The PDK used here is ASAP7 with modified .lib files: the timing, capacitance and power values were changed, while the .lef, .gds and wire RC files are unchanged. All results below are for the modified .lib, and differ from what the original PDK gives.

--- src/rtl/approx_add_pipe.sv ---
// Pipelined unsigned approximate adder: low K bits approximated in stage 0, carry chain
// split into SEG_W-bit registered segments, with a saturating count of inexact results.
module approx_add_pipe #(
  parameter int WIDTH      = 12,
  parameter int SEG_W      = 4,
  parameter int MAX_APPROX = 4,
  parameter int ERR_CNT_W  = 16
) (
  input  logic                            clk,
  input  logic                            rst,
  input  logic                            in_valid,
  output logic                            in_ready,
  input  logic [WIDTH-1:0]                in_a,
  input  logic [WIDTH-1:0]                in_b,
  input  logic [1:0]                      in_mode,
  input  logic [$clog2(MAX_APPROX+1)-1:0] in_k,
  output logic                            out_valid,
  input  logic                            out_ready,
  output logic [WIDTH:0]                  out_sum,
  output logic                            out_err,
  input  logic                            err_clr,
  output logic [ERR_CNT_W-1:0]            err_cnt
);

  localparam int STAGES = (WIDTH + SEG_W - 1) / SEG_W;
  localparam int KW     = $clog2(MAX_APPROX + 1);
  localparam int SEG0   = (SEG_W < WIDTH) ? SEG_W : WIDTH;
  localparam logic [KW-1:0]  K_MAX     = KW'(MAX_APPROX);
  localparam logic [WIDTH:0] ONE       = (WIDTH+1)'(1);
  localparam logic [WIDTH:0] SEG0_MASK = (ONE << SEG0) - ONE;

  // Handshake: a beat moves on in_valid && in_ready, a result leaves on out_valid && out_ready.
  // One global enable en = !out_valid || out_ready advances every stage at once (no bubble
  // squeezing); in_ready is en, so it depends combinationally on out_ready.
  logic en;
  assign en       = !out_valid || out_ready;
  assign in_ready = en;

  // Per-stage registers; index STAGES-1 is the output stage.
  logic             v_q [STAGES];
  logic             c_q [STAGES];
  logic             e_q [STAGES];
  logic [WIDTH-1:0] a_q [STAGES];
  logic [WIDTH-1:0] b_q [STAGES];
  logic [WIDTH-1:0] s_q [STAGES];

  logic             v_d [STAGES];
  logic             c_d [STAGES];
  logic             e_d [STAGES];
  logic [WIDTH-1:0] a_d [STAGES];
  logic [WIDTH-1:0] b_d [STAGES];
  logic [WIDTH-1:0] s_d [STAGES];

  logic [KW-1:0] k_eff;
  logic [WIDTH:0] kmask, a0, b0, hi, lows, approx, seg0;
  logic [WIDTH:0] wm, t, placed;
  int             seg_lo, seg_len;

  // Stage 0: approximate bits [K-1:0], exact add of bits K..SEG0-1 with zero carry-in.
  always_comb begin
    k_eff = (in_k > K_MAX) ? K_MAX : in_k;
    if (in_mode == 2'd0) k_eff = '0;
    kmask = (ONE << k_eff) - ONE;
    a0    = {1'b0, in_a} & SEG0_MASK;
    b0    = {1'b0, in_b} & SEG0_MASK;
    hi    = (a0 & ~kmask) + (b0 & ~kmask);
    lows  = (a0 & kmask) + (b0 & kmask);
    case (in_mode)
      2'd1:    approx = a0 & kmask;
      2'd2:    approx = (a0 | b0) & kmask;
      default: approx = '0;
    endcase
    seg0 = (hi & SEG0_MASK) | approx;
  end

  always_comb begin
    wm      = '0;
    t       = '0;
    placed  = '0;
    seg_lo  = 0;
    seg_len = 0;
    for (int s = 0; s < STAGES; s++) begin
      v_d[s] = 1'b0;
      c_d[s] = 1'b0;
      e_d[s] = 1'b0;
      a_d[s] = '0;
      b_d[s] = '0;
      s_d[s] = '0;
    end

    v_d[0] = in_valid;
    a_d[0] = in_a;
    b_d[0] = in_b;
    s_d[0] = seg0[WIDTH-1:0];
    c_d[0] = hi[SEG0];
    // Inexact when the approximated bits differ or the exact low add would carry into bit K.
    e_d[0] = (approx != (lows & kmask)) || lows[k_eff];

    for (int s = 1; s < STAGES; s++) begin
      seg_lo  = s * SEG_W;
      seg_len = (WIDTH - seg_lo < SEG_W) ? (WIDTH - seg_lo) : SEG_W;
      wm      = (ONE << seg_len) - ONE;
      t       = (({1'b0, a_q[s-1]} >> seg_lo) & wm)
              + (({1'b0, b_q[s-1]} >> seg_lo) & wm)
              + {{WIDTH{1'b0}}, c_q[s-1]};
      placed  = (t & wm) << seg_lo;
      v_d[s]  = v_q[s-1];
      a_d[s]  = a_q[s-1];
      b_d[s]  = b_q[s-1];
      e_d[s]  = e_q[s-1];
      s_d[s]  = s_q[s-1] | placed[WIDTH-1:0];
      c_d[s]  = t[seg_len];
    end
  end

  always_ff @(posedge clk) begin
    if (rst) begin
      for (int s = 0; s < STAGES; s++) begin
        v_q[s] <= 1'b0;
        c_q[s] <= 1'b0;
        e_q[s] <= 1'b0;
        a_q[s] <= '0;
        b_q[s] <= '0;
        s_q[s] <= '0;
      end
    end else if (en) begin
      for (int s = 0; s < STAGES; s++) begin
        v_q[s] <= v_d[s];
        c_q[s] <= c_d[s];
        e_q[s] <= e_d[s];
        a_q[s] <= a_d[s];
        b_q[s] <= b_d[s];
        s_q[s] <= s_d[s];
      end
    end
  end

  assign out_valid = v_q[STAGES-1];
  assign out_sum   = {c_q[STAGES-1], s_q[STAGES-1]};
  assign out_err   = e_q[STAGES-1];

  // Clear has priority over a same-cycle increment.
  always_ff @(posedge clk) begin
    if (rst || err_clr) begin
      err_cnt <= '0;
    end else if (out_valid && out_ready && out_err && (err_cnt != '1)) begin
      err_cnt <= err_cnt + ERR_CNT_W'(1);
    end
  end

endmodule
--- config.mk ---
export PLATFORM = asap7
export DESIGN_NAME = approx_add_pipe
export DESIGN_NICKNAME = d
export VERILOG_FILES = /design/src/rtl/approx_add_pipe.sv
export SDC_FILE = /design/constraint.sdc
export NUM_CORES = 1
export LEC_CHECK = 0
export BUFFER_PORTS_ARGS = -buffer_cell BUFx2_ASAP7_75t_R
export CAP_MARGIN = 20
export CELL_PAD_IN_SITES_DETAIL_PLACEMENT = 1
export CELL_PAD_IN_SITES_GLOBAL_PLACEMENT = 2
export CORE_ASPECT_RATIO = 0.5
export CORE_UTILIZATION = 40
export CORNER = TC
export CTS_CLUSTER_SIZE = 25
export DETAILED_ROUTE_END_ITERATION = 8
export GPL_TIMING_DRIVEN = 0
export PLACE_DENSITY_LB_ADDON = 0.1
export SETUP_SLACK_MARGIN = 5.0
export SYNTH_ARGS = -nofsm -noshare
export SYNTH_HDL_FRONTEND = slang
export SYNTH_SLANG_ARGS = --single-unit
export TC_NLDM_LIB_FILES = /design/modified/asap7sc7p5t_AO_RVT_TT_nldm_211120.lib /design/modified/asap7sc7p5t_INVBUF_RVT_TT_nldm_220122.lib /design/modified/asap7sc7p5t_OA_RVT_TT_nldm_211120.lib /design/modified/asap7sc7p5t_SIMPLE_RVT_TT_nldm_211120.lib /design/modified/asap7sc7p5t_SEQ_RVT_TT_nldm_220123.lib
--- constraint.sdc ---
# times in ps, capacitances in fF
create_clock -name clk -period 525 [get_ports clk]
set_input_delay 78.75 -clock clk [delete_from_list [all_inputs] [get_ports clk]]
set_output_delay 78.75 -clock clk [all_outputs]
set_load 2 [all_outputs]
--- asap7_excerpts/config.mk ---
# Some lines of asap7/config.mk
# A value set with ?= is a default, which the design's own settings replace.
export DONT_USE_CELLS          = *x1p*_ASAP7* *xp*_ASAP7*
export DONT_USE_CELLS          += SDF* ICG*
export PLACE_DENSITY ?= 0.60
export MIN_ROUTING_LAYER       ?= M2
export MIN_CLK_ROUTING_LAYER   ?= M4
export MAX_ROUTING_LAYER       ?= M7
--- asap7_excerpts/tech.lef ---
# Some lines of asap7/lef/asap7_tech_1x_201209.lef
LAYER M2
  TYPE ROUTING ;
  DIRECTION HORIZONTAL ;
  WIDTH 0.018 ;
  PITCH 0.045 0.036 ;
END M2
LAYER M3
  TYPE ROUTING ;
  DIRECTION VERTICAL ;
  PITCH 0.036 ;
  WIDTH 0.018 ;
END M3
LAYER M4
  TYPE ROUTING ;
  DIRECTION HORIZONTAL ;
  PITCH 0.048 ;
  WIDTH 0.024 ;
END M4
LAYER M5
  TYPE ROUTING ;
  DIRECTION VERTICAL ;
  PITCH 0.048 ;
  WIDTH 0.024 ;
END M5
LAYER M6
  TYPE ROUTING ;
  DIRECTION HORIZONTAL ;
  PITCH 0.064 ;
  WIDTH 0.032 ;
END M6
LAYER M7
  TYPE ROUTING ;
  DIRECTION VERTICAL ;
  PITCH 0.064 ;
  WIDTH 0.032 ;
  TYPE ROUTING ;
  DIRECTION VERTICAL ;
END M7
# Some lines of asap7/lef/asap7sc7p5t_28_R_1x_220121a.lef
SITE asap7sc7p5t
  CLASS CORE ;
  SIZE 0.054 BY 0.270 ;
END asap7sc7p5t
--- asap7_excerpts/setRC.tcl ---
# Some lines of asap7/setRC.tcl
# Resistance in kohm and capacitance in fF, per um of wire. Final timing uses extracted values instead.
set_layer_rc -layer M2 -resistance 4.62311E-02 -capacitance 1.84542E-01
set_layer_rc -layer M3 -resistance 3.63251E-02 -capacitance 1.53955E-01
set_layer_rc -layer M4 -resistance 2.03083E-02 -capacitance 1.89434E-01
set_layer_rc -layer M5 -resistance 1.93005E-02 -capacitance 1.71593E-01
set_layer_rc -layer M6 -resistance 1.18619E-02 -capacitance 1.76146E-01
set_layer_rc -layer M7 -resistance 1.25311E-02 -capacitance 1.47030E-01
set_wire_rc -signal -resistance 3.23151E-02 -capacitance 1.73323E-01
set_wire_rc -clock -resistance 5.13971E-02 -capacitance 1.44549E-01
--- asap7_excerpts/modified/cells.lib ---
/* modified .lib: these are not the original PDK's values */
/* Excerpt of the modified library that the flow read. Cells: for some kinds of gate, the type with
   the most total area after synthesis (run 1). It also covers part of the worst setup path after
   layout (run 1). Some of that path's arcs have their delay table, with only the index points near
   the path's slews and loads. The other tables are samples, cut to their first index points. All
   files have the units and conditions of the first. Everything else is left out. */
/* /design/modified/asap7sc7p5t_AO_RVT_TT_nldm_211120.lib (modified) */
library (asap7sc7p5t_AO_RVT_TT_nldm_211120) {
  delay_model : table_lookup;
  capacitive_load_unit (1,ff);
  leakage_power_unit : "1pW";
  time_unit : "1ps";
  voltage_unit : "1V";
  nom_voltage : 0.7;
  lu_table_template (delay_template_7x7_x1) {
    variable_1 : input_net_transition;
    variable_2 : total_output_net_capacitance;
  }
  cell (AO21x1_ASAP7_75t_R) {
    area : 0.08748;
    leakage_power () {
      value : 90.9998;
    }
    pin (Y) {
      direction : output;
      function : "(A1 * A2) + (B)";
      max_capacitance : 46.08;
      timing () {
        related_pin : "A1";
        timing_sense : positive_unate;
        timing_type : combinational;
        cell_rise (delay_template_7x7_x1) {
          index_1 ("5, 10");
          index_2 ("0.72, 1.44, 2.88");
          values ( \
            "18.5114, 22.1447, 28.7467", \
            "19.7414, 23.3729, 29.9689" \
          );
        }
      }
    }
    pin (A1) {
      direction : input;
      capacitance : 0.639429;
      rise_capacitance : 0.639429;
      fall_capacitance : 0.629601;
    }
    pin (A2) {
      direction : input;
      capacitance : 0.655523;
      rise_capacitance : 0.655523;
      fall_capacitance : 0.655051;
    }
    pin (B) {
      direction : input;
      capacitance : 0.656348;
      rise_capacitance : 0.649186;
      fall_capacitance : 0.656348;
    }
  }
}
/* /design/modified/asap7sc7p5t_INVBUF_RVT_TT_nldm_220122.lib (modified) */
library (asap7sc7p5t_INVBUF_RVT_TT_nldm_211120) {
  lu_table_template (delay_template_7x7_x1) {
    variable_1 : input_net_transition;
    variable_2 : total_output_net_capacitance;
  }
  cell (BUFx2_ASAP7_75t_R) {
    area : 0.0729;
    leakage_power () {
      value : 111.869;
    }
    pin (Y) {
      direction : output;
      function : "A";
      max_capacitance : 92.16;
      timing () {
        related_pin : "A";
        timing_sense : positive_unate;
        timing_type : combinational;
        cell_fall (delay_template_7x7_x1) {
          index_1 ("10, 20, 40, 80, 160");
          index_2 ("1.44, 2.88, 5.76, 11.52");
          values ( \
            "22.1697, 25.5472, 31.3369, 41.9835", \
            "26.2177, 29.501, 35.2171, 45.9758", \
            "33.2984, 36.7638, 42.5763, 53.2657", \
            "43.0657, 46.7992, 52.9109, 63.7157", \
            "56.5871, 60.7253, 67.2797, 78.3576" \
          );
        }
      }
    }
    pin (A) {
      direction : input;
      capacitance : 0.544965;
      rise_capacitance : 0.544965;
      fall_capacitance : 0.544915;
    }
  }
  cell (INVx1_ASAP7_75t_R) {
    area : 0.04374;
    leakage_power () {
      value : 45.0197;
    }
    pin (Y) {
      direction : output;
      function : "!A";
      max_capacitance : 46.08;
      timing () {
        related_pin : "A";
        timing_sense : negative_unate;
        timing_type : combinational;
        cell_fall (delay_template_7x7_x1) {
          index_1 ("80, 160");
          index_2 ("5.76, 11.52");
          values ( \
            "60.3424, 87.0863", \
            "81.5722, 117.925" \
          );
        }
      }
    }
    pin (A) {
      direction : input;
      capacitance : 0.725316;
      rise_capacitance : 0.725316;
      fall_capacitance : 0.724987;
    }
  }
}
/* /design/modified/asap7sc7p5t_OA_RVT_TT_nldm_211120.lib (modified) */
library (asap7sc7p5t_OA_RVT_TT_nldm_211120) {
  lu_table_template (delay_template_7x7_x1) {
    variable_1 : input_net_transition;
    variable_2 : total_output_net_capacitance;
  }
  power_lut_template (power_template_7x7_x1) {
    variable_1 : input_transition_time;
    variable_2 : total_output_net_capacitance;
  }
  cell (OA211x2_ASAP7_75t_R) {
    area : 0.11664;
    leakage_power () {
      value : 169.537;
    }
    pin (Y) {
      direction : output;
      function : "(A1 * B * C) + (A2 * B * C)";
      max_capacitance : 92.16;
      timing () {
        related_pin : "A1";
        timing_sense : positive_unate;
        timing_type : combinational;
        cell_rise (delay_template_7x7_x1) {
          index_1 ("5, 10, 20");
          index_2 ("1.44, 2.88");
          values ( \
            "23.9653, 27.7792", \
            "25.2488, 29.0676", \
            "28.0684, 31.8733" \
          );
        }
      }
      internal_power () {
        related_pin : "C";
        when : "(!A1 * A2 * B)";
        rise_power (power_template_7x7_x1) {
          index_1 ("5, 10");
          index_2 ("1.44, 2.88, 5.76");
          values ( \
            "0.135014, 0.139449, 0.145115", \
            "0.1336, 0.138134, 0.14419" \
          );
        }
      }
    }
    pin (A1) {
      direction : input;
      capacitance : 0.512497;
      rise_capacitance : 0.507279;
      fall_capacitance : 0.512497;
    }
    pin (A2) {
      direction : input;
      capacitance : 0.542753;
      rise_capacitance : 0.542484;
      fall_capacitance : 0.542753;
    }
    pin (B) {
      direction : input;
      capacitance : 0.413503;
      rise_capacitance : 0.413503;
      fall_capacitance : 0.406926;
    }
    pin (C) {
      direction : input;
      capacitance : 0.424677;
      rise_capacitance : 0.424677;
      fall_capacitance : 0.415649;
    }
  }
}
/* /design/modified/asap7sc7p5t_SIMPLE_RVT_TT_nldm_211120.lib (modified) */
library (asap7sc7p5t_SIMPLE_RVT_TT_nldm_211120) {
  lu_table_template (delay_template_7x7_x1) {
    variable_1 : input_net_transition;
    variable_2 : total_output_net_capacitance;
  }
  power_lut_template (power_template_7x7_x1) {
    variable_1 : input_transition_time;
    variable_2 : total_output_net_capacitance;
  }
  cell (AND3x1_ASAP7_75t_R) {
    area : 0.08748;
    leakage_power () {
      value : 79.6004;
    }
    pin (Y) {
      direction : output;
      function : "(A * B * C)";
      max_capacitance : 46.08;
      timing () {
        related_pin : "A";
        timing_sense : positive_unate;
        timing_type : combinational;
        cell_rise (delay_template_7x7_x1) {
          index_1 ("5, 10");
          index_2 ("0.72, 1.44, 2.88");
          values ( \
            "18.6177, 21.8328, 27.3311", \
            "19.7192, 22.9744, 28.4095" \
          );
        }
      }
    }
    pin (A) {
      direction : input;
      capacitance : 0.477702;
      rise_capacitance : 0.477173;
      fall_capacitance : 0.477702;
    }
    pin (B) {
      direction : input;
      capacitance : 0.447942;
      rise_capacitance : 0.447942;
      fall_capacitance : 0.438292;
    }
    pin (C) {
      direction : input;
      capacitance : 0.447355;
      rise_capacitance : 0.447355;
      fall_capacitance : 0.436814;
    }
  }
  cell (FAx1_ASAP7_75t_R) {
    area : 0.20412;
    leakage_power () {
      value : 137.923;
    }
    pin (CON) {
      direction : output;
      function : "(!A * !B) + (!A * !CI) + (!B * !CI)";
      max_capacitance : 46.08;
      timing () {
        related_pin : "A";
        timing_sense : negative_unate;
        timing_type : combinational;
        cell_rise (delay_template_7x7_x1) {
          index_1 ("5, 10, 20");
          index_2 ("0.72, 1.44, 2.88");
          values ( \
            "21.9551, 28.3955, 41.206", \
            "23.7839, 30.2858, 43.0806", \
            "27.0563, 33.55, 46.3958" \
          );
        }
      }
    }
    pin (SN) {
      direction : output;
      function : "(A * B * !CI) + (A * !B * CI) + (!A * B * CI) + (!A * !B * !CI)";
      max_capacitance : 46.08;
    }
    pin (A) {
      direction : input;
      capacitance : 2.19235;
      rise_capacitance : 2.18795;
      fall_capacitance : 2.19235;
    }
    pin (B) {
      direction : input;
      capacitance : 2.39605;
      rise_capacitance : 2.39503;
      fall_capacitance : 2.39605;
    }
    pin (CI) {
      direction : input;
      capacitance : 1.79335;
      rise_capacitance : 1.79076;
      fall_capacitance : 1.79335;
    }
  }
  cell (NAND2x1_ASAP7_75t_R) {
    area : 0.08748;
    leakage_power () {
      value : 108.57;
    }
    pin (Y) {
      direction : output;
      function : "(!A) + (!B)";
      max_capacitance : 46.08;
      timing () {
        related_pin : "A";
        timing_sense : negative_unate;
        timing_type : combinational;
        cell_rise (delay_template_7x7_x1) {
          index_1 ("5, 10, 20");
          index_2 ("0.72, 1.44, 2.88");
          values ( \
            "10.7922, 13.875, 19.8877", \
            "12.5762, 15.7602, 21.7528", \
            "16.3807, 19.5047, 25.5716" \
          );
        }
      }
      internal_power () {
        related_pin : "B";
        rise_power (power_template_7x7_x1) {
          index_1 ("5, 10");
          index_2 ("0.72, 1.44");
          values ( \
            "0.157055, 0.163302", \
            "0.150876, 0.155771" \
          );
        }
      }
    }
    pin (A) {
      direction : input;
      capacitance : 1.16842;
      rise_capacitance : 1.16842;
      fall_capacitance : 1.12569;
    }
    pin (B) {
      direction : input;
      capacitance : 1.16859;
      rise_capacitance : 1.16683;
      fall_capacitance : 1.16859;
    }
  }
  cell (NOR2x1_ASAP7_75t_R) {
    area : 0.08748;
    leakage_power () {
      value : 68.1121;
    }
    pin (Y) {
      direction : output;
      function : "(!A * !B)";
      max_capacitance : 46.08;
      timing () {
        related_pin : "A";
        timing_sense : negative_unate;
        timing_type : combinational;
        cell_rise (delay_template_7x7_x1) {
          index_1 ("20, 40, 80");
          index_2 ("2.88, 5.76, 11.52");
          values ( \
            "24.877, 37.3937, 62.318", \
            "30.3595, 43.4061, 68.3892", \
            "38.2595, 53.6766, 80.285" \
          );
        }
      }
    }
    pin (A) {
      direction : input;
      capacitance : 0.801088;
      rise_capacitance : 0.770994;
      fall_capacitance : 0.801088;
    }
    pin (B) {
      direction : input;
      capacitance : 0.813744;
      rise_capacitance : 0.813744;
      fall_capacitance : 0.811768;
    }
  }
  cell (OR2x2_ASAP7_75t_R) {
    area : 0.08748;
    leakage_power () {
      value : 157.695;
    }
    pin (Y) {
      direction : output;
      function : "(A) + (B)";
      max_capacitance : 92.16;
      timing () {
        related_pin : "A";
        timing_sense : positive_unate;
        timing_type : combinational;
        cell_rise (delay_template_7x7_x1) {
          index_1 ("5, 10");
          index_2 ("1.44, 2.88, 5.76");
          values ( \
            "21.1198, 24.9709, 31.8599", \
            "23.1336, 27.0028, 33.895" \
          );
        }
      }
    }
    pin (A) {
      direction : input;
      capacitance : 0.592859;
      rise_capacitance : 0.579686;
      fall_capacitance : 0.592859;
    }
    pin (B) {
      direction : input;
      capacitance : 0.609294;
      rise_capacitance : 0.609294;
      fall_capacitance : 0.607884;
    }
  }
  cell (XNOR2x2_ASAP7_75t_R) {
    area : 0.16038;
    leakage_power () {
      value : 248.364;
    }
    pin (Y) {
      direction : output;
      function : "(A * B) + (!A * !B)";
      max_capacitance : 92.16;
      timing () {
        related_pin : "A";
        timing_sense : positive_unate;
        timing_type : combinational;
        when : "B";
        cell_rise (delay_template_7x7_x1) {
          index_1 ("5, 10");
          index_2 ("1.44, 2.88, 5.76");
          values ( \
            "18.3222, 21.4143, 26.7245", \
            "19.2882, 22.3799, 27.6912" \
          );
        }
      }
    }
    pin (A) {
      direction : input;
      capacitance : 1.07965;
      rise_capacitance : 1.07492;
      fall_capacitance : 1.07965;
    }
    pin (B) {
      direction : input;
      capacitance : 1.04379;
      rise_capacitance : 1.04379;
      fall_capacitance : 0.927705;
    }
  }
}
/* /design/modified/asap7sc7p5t_SEQ_RVT_TT_nldm_220123.lib (modified) */
library (asap7sc7p5t_SEQ_RVT_TT_nldm_220123) {
  lu_table_template (delay_template_7x7) {
    variable_1 : input_net_transition;
    variable_2 : total_output_net_capacitance;
  }
  power_lut_template (passive_power_template_7x1) {
    variable_1 : input_transition_time;
  }
  cell (DFFHQNx1_ASAP7_75t_R) {
    area : 0.2916;
    leakage_power () {
      value : 277.982;
    }
    pin (QN) {
      direction : output;
      function : "IQN";
      max_capacitance : 46.08;
      timing () {
        related_pin : "CLK";
        timing_sense : non_unate;
        timing_type : rising_edge;
        cell_fall (delay_template_7x7) {
          index_1 ("10, 20, 40, 80");
          index_2 ("0.72, 1.44, 2.88, 5.76");
          values ( \
            "38.6509, 42.9405, 49.7601, 59.95", \
            "41.3335, 45.6243, 52.4425, 62.635", \
            "45.9563, 50.2405, 57.0573, 67.2515", \
            "52.2768, 56.5844, 63.405, 73.6054" \
          );
        }
      }
    }
    pin (CLK) {
      direction : input;
      capacitance : 0.517462;
      rise_capacitance : 0.517169;
      fall_capacitance : 0.517462;
      internal_power () {
        when : "(!D * !QN)";
        fall_power (passive_power_template_7x1) {
          index_1 ("5, 10");
          values ( \
            "0.361517, 0.359355" \
          );
        }
      }
    }
    pin (D) {
      direction : input;
      capacitance : 0.609116;
      rise_capacitance : 0.609116;
      fall_capacitance : 0.60572;
    }
    ff (IQN,IQNN) {
      clocked_on : "CLK";
      next_state : "!D";
    }
  }
}
The following results are with the modified .lib, not the original.
# Yosys cells after proc, flatten, opt, wreduce, memory -nomap -nowiden
# Memory sizes are Yosys's and may differ from the RTL's.
# Index checks and enable logic that the tools add are counted.
[totals]
input_bits = 34
reg_bits = 16
elab_cells = 87
ram_bits = 117
n_memories = 6
[mem_list]
columns = ["name", "words", "word_bits", "read_ports", "rd_ports_with_merged_regs", "write_ports", "line", "source"]
rows = [
  ["a_q", 3, 12, 2, 0, 3, "43", "logic [WIDTH-1:0] a_q [STAGES];"],
  ["b_q", 3, 12, 2, 0, 3, "44", "logic [WIDTH-1:0] b_q [STAGES];"],
  ["s_q", 3, 12, 3, 0, 3, "45", "logic [WIDTH-1:0] s_q [STAGES];"],
  ["c_q", 3, 1, 3, 0, 3, "41", "logic c_q [STAGES];"],
  ["e_q", 3, 1, 3, 0, 3, "42", "logic e_q [STAGES];"],
  ["v_q", 3, 1, 3, 0, 3, "40", "logic v_q [STAGES];"],
]
[op_classes]
n_eq_ne = 4
n_mux = 28
addsub = 8
magnitude_cmp = 2
n_shift = 1
n_reduce_logical = 8
bitwise_logic = 29
[ops]
columns = ["op", "count"]
rows = [
  ["$mux 12", 9],
  ["$and 4x13->13", 3],
  ["$pmux 13 s2", 1],
  ["$or 1x1->1", 18],
  ["$add 16x1->16 const B", 1],
  ["$ne 16x16->1 const B", 1],
  ["$mux 1", 15],
  ["$add 13x13->13", 1],
  ["$and 13x13->13", 1],
  ["$ne 13x13->1", 1],
  ["$shl 1x3->13 const A", 1],
  ["$sub 13x1->13 const B", 1],
  ["$or 12x12->12", 1],
  ["$or 12x8->12", 1],
  ["$or 4x12->12", 1],
  ["$add 4x4->5", 2],
  ["$add 5x1->5", 2],
  ["$and 4x5->5", 2],
  ["$mux 3", 2],
  ["$add 5x5->5", 1],
  ["$lt 3x5->1 const B", 1],
  ["$not 5->5", 1],
  ["$or 4x4->4", 1],
  ["$bmux 1 s3", 1],
  ["other kinds (7)", 11],
]

# Longest topological paths before layout
# Gate-level depths: netlist (run 1).
[logic_depth]
ltp_word = 11
depth_mapped = 10
mapped_depth_nobuf = 10

# Least setup slack after synthesis (run 1)
# Ideal clock, no wire load.
[synth_path]
path_type = "reg2reg"
startpoint = "mem b_q[1][8], in the netlist b_q[0][20]"
endpoint = "mem s_q[2][11], in the netlist s_q[0][35]"
n_path_buf = 0
slack_ps = 179.5
required_time_ps = 508.6
setup_ps = 16.4
arrival_time_ps = 329.1
synth_period_minus_slack_ps = 345.5
path_stages_with_launch = 11
cell_sequence = "DFFHQNx1 -> INVx1 -> FAx1 -> INVx1 -> FAx1 -> INVx1 -> FAx1 -> INVx1 -> FAx1 -> NAND2x1 -> OA211x2"
[synth_lines]
columns = ["item", "line"]
rows = [
  ["start, declared", "44"],
  ["end, declared", "45"],
]

# Use of the excerpt's cells after synthesis (run 1)
[synth_cells_by_type]
columns = ["cell", "count", "area_um2"]
rows = [
  ["DFFHQNx1", 73, 21.287],
  ["OA211x2", 57, 6.648],
  ["NAND2x1", 53, 4.636],
  ["INVx1", 77, 3.368],
  ["BUFx2", 26, 1.895],
  ["AND3x1", 19, 1.662],
  ["FAx1", 8, 1.633],
  ["XNOR2x2", 8, 1.283],
  ["OR2x2", 13, 1.137],
  ["AO21x1", 10, 0.875],
  ["NOR2x1", 6, 0.525],
  ["other types (24)", 80, 9.477],
  ["all cells", 430, 54.427],
]

# Slew, load and delay along the final worst setup path (run 1)
# Extracted parasitics: loads include the wires, and delays are computed at the effective capacitance, not at the whole load.
[layout_launch]
path_type = "reg2out"
launch_clock_arrival_ps = 69.9
[layout_path_arcs]
columns = ["cell", "arc", "edge_in_out", "input_wire_delay_ps", "in_slew_ps", "load_cap_fF", "arc_delay_ps"]
rows = [
  ["DFFHQNx1", "CLK->QN", "rise->fall", 0.0, 26.3, 2.44, 51.7],
  ["NOR2x1", "A->Y", "fall->rise", 0.2, 26.7, 7.60, 45.8],
  ["INVx1", "A->Y", "rise->fall", 2.7, 82.7, 7.39, 68.4],
  ["BUFx2", "A->Y", "fall->fall", 0.6, 86.5, 7.38, 56.8],
  ["BUFx2", "A->Y", "fall->fall", 0.3, 35.5, 2.14, 33.3],
]
[layout_capture]
arrival_time_ps = 329.9
required_time_ps = 446.2
slack_ps = 116.4

The following results are with the modified .lib, not the original.
==> metrics.cfg, run 1 <==
[timing]
setup_tns_ps = 0
hold_ws_ps = 37.2
finalCritPeriodShare_pct = 77.8
max_freq_ghz = 2.45
tightest_slew_ps = 101
fin_ws_ps = 116
setup_viol = 0
hold_violations = 0
slew_headroom_pct = 68.6
finalClockSkew_ps = 4.31
fin_crit_ps = 409
rsz0062_at_grt = false
drv_slew = 0

[drt]
first_iter_violations = 78
postRouteAntennaNets = 0
post_drt_wl_per_cell_um = 1.93
vias_per_cell = 6.80
drc = 0
routed_wl_um = 1090
via_count = 3840
first_pass_iters = 3

[power_and_ir_drop]
power_frac_comb_pct = 22.7
p_int_uw = 158
p_sw_share_pct = 40.0
power_frac_seq_pct = 44.4
p_leak_nw = 54.9
total_power_uw = 264
powerDensity_nw_per_um2 = 4260
ir_drop_v = 0.00130
switchingPower_uw = 106
clkPwrFrac_pct = 32.9

[finish]
antenna_cells = 0
fin_area_um2 = 62.0
nets = 542
syn_to_final_growth_pct = 13.8
final_cells = 565
drive_above_1_share_pct = 42.0
final_core_util_pct = 46.4

[logic_synthesis]
synthDistinctLibCells = 35
ys_ff_latch = 73
syn_nets = 472
syn_area_per_cell_um2 = 0.127
synth.cell_area_um2 = 54.4
netlist_instances = 430
ys_seq_area_share_pct = 39.1
ys_warn_count = 1

[placement]
place_area_um2 = 60.5
gp_congestion = 0.525
port_buffers = 59
dp_hpwl_um = 847
dp_cells = 549
preCtsSetupSlack_ps = 141

[critical_path]
slowest_delay_ps = 68
path_common_cell = BUFx2
cp_top_family = buffers and inverters
cp.arrival_ps = 330
path_class = flop to output port
worstPathMaxFanout = 10
cp.required_ps = 446
path_cells = NOR2x1 -> INVx1 -> BUFx2 -> BUFx2
end_kind = output port
critPathBufInv = 3
slowest_stage = INVx1
cp-start-kind = flop

[clocking]
clk_pin_slew_worst_paths_ps = 29
post-cts-setup-buffers = 0
cts_num_sinks = 73
cts_buffers = 9
cts_hold_buf = 0
clockBufferDepth = 2
h-tree-depth = 3
cts_tree = done
insertion_delay_ps = 71
cts-resized-gates = 0
clockRootBuffer = BUFx4

[run]
maxCapViolCount = 0

[min_path]
hold_path_class = input port to flop

[global_routing]
track_usage_pct = 7.38
grt.busiest_layer = M3
grt_pass1_vias = 3928
globalRouteOverflowTotal = 0
grt_pass1_wl_um = 1770
grt_max_degree = 13
use_m3_pct = 15.6
grtUsagem2_pct = 15.4
grtUsagem4_pct = 2.51

[floorplanning]
die_area_um2 = 190
initial_core_util_pct = 40.8
pin_count = 66
core_area_um2 = 133
rows = 30
die_w_um = 18.5
die-height_um = 10.2

[run_status]
status = completed

cell type report:
cell class                 instances  area [um2]
inverter                          77        3.37
fill                             934        71.5
clock buffer                      11        1.11
buffer                            26        1.90
tap                               60        1.75
clock inverter                     5       0.365
multi-input combinational        254        27.9
sequential                        73        21.3
timing repair buffer              59        4.30
layer usage:
layer,vias to the layer above,wire length (um)
M7,-,0
M6,0,0
M5,0,36
M4,43,59
M3,115,533
M2,2118,459
M1,1564,-
cells in the mapped netlist (all sizes together):
cell	n	area, um2
NAND2	53	4.64
AND2	13	1.20
NOR3	1	0.160
OAI21	8	0.933
DFFHQN	73	21.3
AO31	2	0.467
BUF	26	1.90
AND5	1	0.117
OR5	4	0.496
OR2	16	1.49
OAI22	3	0.437
AO221	1	0.146
INV	77	3.37
AO22	1	0.131
OA21	1	0.102
XOR2	4	0.642
NOR2	6	0.525
FA	8	1.63
OA211	57	6.65
OR4	7	0.758
AND3	19	1.66
XNOR2	8	1.28
OA33	1	0.146
AO21	10	0.875
OA22	1	0.146
AOI21	5	0.583
AOI211	2	0.350
AO32	7	0.816
AOI22	1	0.146
MAJ	3	0.394
OR3	11	0.962
cell usage in the layout, fill, tap and decap left out, types with 4 or more instances in the layout:
cell      synthesis  routed
AND2x2           12      12
AOI21x1           5       5
BUFx2            26      86
XNOR2x2           8       8
AO21x1           10      10
OAI21x1           8       8
OR2x2            13      13
DFFHQNx1         73      73
FAx1              8       8
AND3x1           19      19
OA211x2          57      57
XOR2x2            4       4
BUFx4             0       9
AO32x1            7       7
OR3x1            11      11
NOR2x1            6       6
NAND2x1          53      53
INVx1            77      77
OR4x1             4       4
power by group through the flow:
stage / registers (mW) / logic [mW] / clock network (mW)
floorplan: 0.121 / 0.0487 / 0
global placement: 0.121 / 0.0603 / 0
detailed placement: 0.121 / 0.0605 / 0
CTS: 0.117 / 0.0607 / 0.0893
global route: 0.118 / 0.0638 / 0.0942
finish: 0.117 / 0.0599 / 0.0867
flip-flops by register name (all words and copies together), names as in the netlist:
register and count:
err_cnt 16, v_q 3, a_q 12, c_q 3
b_q 12, s_q 24, e_q 3
cell families after synthesis:
logic type                 Yosys count  synth area share [%]
adders and majority gates           11                  3.72
and+or+nand+nor                    131                  22.0
AOI/OAI and AO/OA                  100                  21.9
xor gates and xnor gates            12                  3.54
buffers and inverters              103                  9.67
DFF                                 73                  39.1
worst paths after layout:
check	endpoint	from	slack, ps	depth (start not counted)
max	in_ready	v_q[0][2]	116	4
min	s_q[0][3]	rst	37	2
max reg2reg	s_q[0][35]	b_q[0][20]	150	10
min reg2reg	v_q[0][2]	v_q[0][1]	51	1
Power figures use the tool's default switching activity.
==> inputs of run 2 (changes only) <==
- ABC_AREA: default -> 1
- CORE_UTILIZATION: 40 -> 33
- clock period: 525 -> 340 ps (I/O delays scaled with it)
The following results are with the modified .lib, not the original.
==> run 2 against run 1 <==
Largest power group unchanged. Sequential power increased by 52%. First-iteration DRC count decreased by 37%. Worst setup slack got worse by 110 ps. Clock skew increased by 0.29 ps. Global-route usage decreased by 1.4 points. Cell count decreased by 0.88%. Count of clock-buffer cells in the layout decreased by 2. Register-to-register slack got worse by 140 ps. Clock power increased by 59%. Flip-flop and latch count unchanged. Wire length decreased by 7.4%. Die area increased by 16%.
==> metrics.cfg, run 2 <==
[run_status]
status = completed  ; unchanged

[timing]
drv_slew = 0  ; unchanged
finalCritPeriodShare_pct = 97.6
tightest_slew_ps = 106  ; was 101 ps
max_freq_ghz = 3.01
setup_tns_ps = 0  ; unchanged
setup_viol = 0  ; unchanged
fin_crit_ps = 332
rsz0062_at_grt = true  ; was false
finalClockSkew_ps = 4.59  ; was 4.31 ps
slew_headroom_pct = 66.9  ; was 68.6%
fin_ws_ps = 8.27  ; was 116 ps
hold_violations = 0  ; unchanged

[power_and_ir_drop]
power_frac_seq_pct = 44.9  ; was 44.4%
ir_drop_v = 0.00140  ; was 0.00130 V
switchingPower_uw = 165  ; was 106 uW
powerDensity_nw_per_um2 = 6390  ; was 4260 nW/um2
p_sw_share_pct = 41.8  ; was 40.0%
total_power_uw = 395  ; was 264 uW
p_leak_nw = 50.7  ; was 54.9 nW
p_int_uw = 230  ; was 158 uW
power_frac_comb_pct = 20.2  ; was 22.7%
clkPwrFrac_pct = 34.9  ; was 32.9%

[drt]
via_count = 3475  ; was 3,840
first_pass_iters = 2  ; was 3
routed_wl_um = 1010  ; was 1090 um
post_drt_wl_per_cell_um = 1.80  ; was 1.93 um
postRouteAntennaNets = 0  ; unchanged
first_iter_violations = 49  ; was 78
drc = 0  ; unchanged
vias_per_cell = 6.21  ; was 6.80

[global_routing]
globalRouteOverflowTotal = 0  ; unchanged
grt_pass1_wl_um = 1700  ; was 1770 um
grt_max_degree = 14  ; was 13
grt_pass1_vias = 3691  ; was 3,928
track_usage_pct = 5.97  ; was 7.38%

[finish]
mostFrequentLayoutCells = 83 x INVx1, 75 x BUFx2, 73 x DFFHQNx1  ; was 86 x BUFx2, 77 x INVx1, 73 x DFFHQNx1
drive_above_1_share_pct = 32.8  ; was 42.0%
fin_area_um2 = 61.8  ; was 62.0 um2
antenna_cells = 0  ; unchanged
final_core_util_pct = 38.6  ; was 46.4%
largest_register = s_q  ; unchanged
fillers = 985  ; was 934
reg_top3 = s_q (24), err_cnt (16)  ; unchanged
nets = 531  ; was 542
largest_register_ffs = 24  ; unchanged
syn_to_final_growth_pct = 15.2  ; was 13.8%
layout_commonest_cell = INVx1  ; was BUFx2

[min_path]
hold_path_class = input port to flop  ; unchanged
min_delay_path_depth = 2  ; unchanged
hp-start = in_b[4]  ; was rst
hold_end = b_q[0][4]  ; was s_q[0][3]

[critical_path]
end_kind = flop  ; was output port
startpoint = b_q[0][20]  ; was v_q[0][2]
cp_top_family = adder cells  ; was buffers and inverters
rr_worst_depth = 9  ; was 10
cp-start-kind = flop  ; unchanged
path_common_cell = FAx1  ; was BUFx2
worstPathMaxFanout = 2  ; was 10
slowest_delay_ps = 63  ; was 68 ps
r2r_start = b_q[0][20]  ; unchanged
critPathBufInv = 4  ; was 3
r2r_slack_ps = 8  ; was 150 ps
slowest_stage = FAx1  ; was INVx1
cp.required_ps = 399  ; was 446 ps
path_cells = INVx2 -> FAx1 -> INVx1 -> FAx1 -> INVx1 -> FAx1 -> INVx1 -> FAx1 -> OAI22x1  ; was NOR2x1 -> INVx1 -> BUFx2 -> BUFx2
cp.arrival_ps = 391  ; was 330 ps
r2r-end = s_q[0][35]  ; unchanged
path_class = flop to flop  ; was flop to output port

[logic_synthesis]
ys_seq_area_share_pct = 39.7  ; was 39.1%
synthMostInstantiatedCell = INVx1  ; unchanged
ys_async_sr_fraction_pct = 0  ; unchanged
syn_area_per_cell_um2 = 0.130  ; was 0.127 um2
netlist_instances = 414  ; was 430
ys_ff_latch = 73  ; unchanged
synth.top_cells.by_area = DFFHQNx1 40%, OAI22x1 7.3%, INVx1 7.3%  ; was DFFHQNx1 39%, OA211x2 12%, NAND2x1 8.5%
syn_nets = 456  ; was 472
yosys.area.top_type = DFFHQNx1  ; unchanged
synthFlopType = DFFHQNx1  ; unchanged
synth_commonest_cells = 89 x INVx1, 73 x DFFHQNx1, 29 x AO22x1, 29 x OAI21x1, 27 x OAI22x1  ; was 77 x INVx1, 73 x DFFHQNx1, 57 x OA211x2
ys_warn_count = 1  ; unchanged
synth.cell_area_um2 = 53.7  ; was 54.4 um2
synth_top_area_share_pct = 39.7  ; was 39.1%
synthDistinctLibCells = 31  ; was 35

[floorplanning]
die-height_um = 11.0  ; was 10.2 um
pin_count = 66  ; unchanged
rows = 33  ; was 30
initial_core_util_pct = 33.5  ; was 40.8%
die_area_um2 = 221  ; was 190 um2
die_w_um = 20.0  ; was 18.5 um
core_area_um2 = 160  ; was 133 um2

[placement]
preCtsSetupSlack_ps = -5.09  ; was 141 ps
dp_hpwl_um = 820  ; was 847 um
place_area_um2 = 60.1  ; was 60.5 um2
gp_congestion = 0.540  ; was 0.525
port_buffers = 62  ; was 59

[clocking]
clockBufferDepth = 2  ; unchanged
h-tree-depth = 3  ; unchanged
cts_num_sinks = 73  ; unchanged
clockRootBuffer = BUFx4  ; unchanged
cts_buffers = 9  ; unchanged
cts_tree = done  ; unchanged
insertion_delay_ps = 71  ; about the same
clk_pin_slew_worst_paths_ps = 29  ; about the same

[run]
maxCapViolCount = 0  ; unchanged

-- run 2: layout make-up --
type / count / area, um2 / area share (%)
multi-input combinational: 230 / 26.8 / 43.3
clock buffer: 9 / 0.919 / 1.49
clock inverter: 7 / 0.554 / 0.896
inverter: 94 / 4.33 / 7.00
timing repair buffer: 64 / 4.69 / 7.59
sequential: 73 / 21.3 / 34.4
tap: 66 / 1.92 / 3.11
buffer: 17 / 1.36 / 2.19
-- run 2: cell families (layout without fill, tap and decap cells) --
group,Yosys count,after routing,synth area share (%)
compound gates,119,119,27.3
xor+xnor,8,8,2.39
fa+ha+maj,8,8,3.04
buf+inv,111,191,10.4
flops,73,73,39.7
simple gates,95,95,17.2
-- run 2: power by group through the flow --
stage | registers, mW | clock network (mW) | logic, mW
3_3_place_gp | 0.184 | 0 | 0.0810
2_1_floorplan | 0.183 | 0 | 0.0653
3_5_place_dp | 0.184 | 0 | 0.0810
5_1_grt | 0.178 | 0.149 | 0.0863
4_1_cts | 0.178 | 0.142 | 0.0815
6_report | 0.178 | 0.138 | 0.0798
-- run 2: worst max-delay path by stage --
stage	to	slack, ps	cells after the start
6_report	s_q[0][35]	8	9
3_3_place_gp	s_q[0][19]	-6	9
3_5_place_dp	s_q[0][19]	-5	9
2_1_floorplan	s_q[0][35]	20	9
5_1_grt	s_q[0][35]	-12	9
4_1_cts	s_q[0][19]	-6	9
-- run 2: timing repair --
action | 4_1_cts | 5_1_grt
hold buffers | 0 | 0
setup buffers | 2 | 0
cloned | 0 | 0
gates resized for setup | 6 | 0
pin swaps | 6 | 5
endpoints found under the setup margin | 2 | 2
-- run 2: worst reg2reg max path: stages, from the launching register on --
cell and delay (ps):
DFFHQNx1 48, INVx2 18, FAx1 29, INVx1 25, FAx1 30, INVx1 27, FAx1 31, INVx1 27
FAx1 64, OAI22x1 22
-- run 2: per-stage QoR --
step,hold WS (ps),cells
floorplan,42.1,414
global placement,43.3,542
CTS,3.16,560
global route,0.104,560
finish,4.86,560
detailed placement,43.6,542
-- run 2: routing by layer --
layer	vias to the layer above	GRT usage [%]	wire length [um]
M3	100	12.0	485
M1	1470	-	-
M6	0	0	0
M2	1856	13.0	436
M7	-	0	0
M5	0	2.01	40
M4	49	2.04	46
==> inputs of run 3 (changes only) <==
- CORE_UTILIZATION: 33 -> 37
- clock period: 340 -> 360 ps (I/O delays scaled with it)
The following results are with the modified .lib, not the original.
==> run 3 against run 2 <==
Critical path depth unchanged. Worst setup slack improved by 11 ps. Register-to-register slack better by 11 ps. Cell count shrank 0.71%. Count of clock-buffer cells in the layout grew 2. Sequential share of layout area grew 0.081 points. Die area decreased by 9.3%. Global-route usage up 0.48 points. Power shrank 6.7%. Utilization grew 4.9 points. Cell area fell by 0.24%. Combinational power shrank 5.5%. Critical path type unchanged. Critical endpoint is now s_q[0][19].
==> metrics.cfg, run 3 (synthesized netlist as in run 2, its figures left out) <==
[run_status]
status = completed  ; unchanged

[global_routing]
grt.busiest_layer = M2  ; unchanged
grtUsagem4_pct = 2.27  ; was 2.04%
use_m3_pct = 12.6  ; was 12.0%
grtUsagem2_pct = 14.3  ; was 13.0%
track_usage_pct = 6.45  ; was 5.97%
grt_max_degree = 13  ; was 14
grt_pass1_wl_um = 1640  ; was 1700 um
grt_pass1_vias = 3593  ; was 3,691
globalRouteOverflowTotal = 0  ; unchanged

[drt]
drc = 0  ; unchanged
first_iter_violations = 30  ; was 49
post_drt_wl_per_cell_um = 1.76  ; was 1.80 um
dr_wl_m4_um = 48  ; was 46 um
vias_per_cell = 6.28  ; was 6.21
postRouteAntennaNets = 0  ; unchanged
wl_m3_um = 450  ; was 485 um
wl_m2_um = 440  ; was 436 um
via_count = 3493  ; was 3,475
first_pass_iters = 2  ; unchanged
routed_wl_um = 977  ; was 1010 um

[floorplanning]
pin_count = 66  ; unchanged
core_area_um2 = 142  ; was 160 um2
die_w_um = 19.0  ; was 20.0 um
initial_core_util_pct = 37.8  ; was 33.5%
die_area_um2 = 200  ; was 221 um2
die-height_um = 10.5  ; was 11.0 um
rows = 31  ; was 33

[critical_path]
path_class = flop to flop  ; unchanged
worstPathMaxFanout = 2  ; unchanged
rr_worst_depth = 9  ; unchanged
cp.arrival_ps = 399  ; was 391 ps
end_kind = flop  ; unchanged
cp.required_ps = 419  ; was 399 ps
cp-start-kind = flop  ; unchanged

[clocking]
clockRootBuffer = BUFx4  ; unchanged
clockBufferDepth = 2  ; unchanged
h-tree-depth = 3  ; unchanged
insertion_delay_ps = 72  ; was 71 ps
cts_num_sinks = 73  ; unchanged
cts_buffers = 9  ; unchanged
cts_hold_buf = 0  ; unchanged
clk_pin_slew_worst_paths_ps = 28  ; was 29 ps
cts_tree = done  ; unchanged

[placement]
preCtsSetupSlack_ps = 15.2  ; was -5.09 ps
place_area_um2 = 60.0  ; was 60.1 um2
port_buffers = 62  ; unchanged
dp_hpwl_um = 790  ; was 820 um
gp_congestion = 0.512  ; was 0.540

[timing]
finalCritPeriodShare_pct = 94.5  ; was 97.6%
setup_viol = 0  ; unchanged
tightest_slew_ps = 98.9  ; was 106 ps
setup_tns_ps = 0  ; unchanged
fin_ws_ps = 19.8  ; was 8.27 ps
finalClockSkew_ps = 4.51  ; was 4.59 ps
rsz0062_at_grt = true  ; unchanged
slew_headroom_pct = 69.1  ; was 66.9%
hold_violations = 0  ; unchanged
drv_slew = 0  ; unchanged
fin_crit_ps = 340  ; was 332 ps
max_freq_ghz = 2.94  ; was 3.01 GHz

[finish]
antenna_cells = 0  ; unchanged
syn_to_final_growth_pct = 15.0  ; was 15.2%
layout_commonest_cell = INVx1  ; unchanged
largest_register_ffs = 24  ; unchanged
reg_top3 = s_q (24), err_cnt (16)  ; unchanged
drive_above_1_share_pct = 32.4  ; was 32.8%
mostFrequentLayoutCells = 85 x INVx1, 76 x BUFx2, 73 x DFFHQNx1  ; was 83 x INVx1, 75 x BUFx2, 73 x DFFHQNx1
fin_area_um2 = 61.7  ; was 61.8 um2
largest_register = s_q  ; unchanged
nets = 531  ; unchanged

[power_and_ir_drop]
total_power_uw = 369  ; was 395 uW
powerDensity_nw_per_um2 = 5980  ; was 6390 nW/um2
ir_drop_v = 0.00143  ; was 0.00140 V
p_leak_nw = 50.6  ; was 50.7 nW

[run]
maxCapViolCount = 0  ; unchanged

[min_path]
hold_path_class = input port to flop  ; unchanged
min_delay_path_depth = 2  ; unchanged

## run 3: changes by cell type in the layout (fill, tap and decap cells not counted), sizes merged
cell  previous run  this run
INV            101        99
BUF             90        92
## run 3: worst paths after layout
check / start / endpoint / slack (ps)
max reg2reg: c_q[0][0] / s_q[0][19] / 20
min reg2reg: s_q[0][18] / s_q[0][30] / 42
min: in_b[8] / b_q[0][8] / 8
max: c_q[0][0] / s_q[0][19] / 20
## run 3: where the power goes
| group | total, mW | leakage [nW] | switching (mW) | internal (mW) |
|---|---|---|---|---|
| clock network | 0.126 | 1.39 | 0.0924 | 0.0333 |
| logic | 0.0754 | 29.5 | 0.0493 | 0.0260 |
| registers | 0.168 | 19.7 | 0.00797 | 0.160 |
## run 3: through the flow
stage                     util, %  cells  hold slack, ps
after CTS                    43.3    554            4.79
after detailed placement     42.3    538            43.3
final                        43.5    556            7.70
after global placement       42.3    538            43.3
after floorplan                 -    414            42.1
after global routing         43.5    556            3.13
## run 3: what timing repair did
| action | CTS | global route |
|---|---|---|
| hold endpoints to repair | 0 | 0 |
| setup buffers | 0 | 2 |
| endpoints found under the setup margin | 0 | 2 |
| gates resized for setup | 0 | 4 |
## run 3: layout make-up
| cell class | count | area, um2 |
|---|---|---|
| clock buffer | 11 | 1.11 |
| multi-input combinational | 230 | 26.8 |
| sequential | 73 | 21.3 |
| fill | 923 | 80.2 |
| timing repair buffer | 64 | 4.69 |
| tap | 62 | 1.81 |
| buffer | 17 | 1.36 |
| inverter | 94 | 4.30 |
| clock inverter | 5 | 0.365 |
## run 3: critical path: stages (launching register included)
cell,delay (ps)
DFFHQNx1,51
INVx2,16
FAx1,26
INVx1,26
FAx1,31
INVx1,26
FAx1,30
INVx1,31
FAx1,66
OAI22x1,21
## run 3: metal layers
metal	up-vias	share of wire [%]
M6	0	0
M3	117	46
M7	-	0
M2	1860	45
M4	46	4.9
M5	0	3.9
M1	1470	-
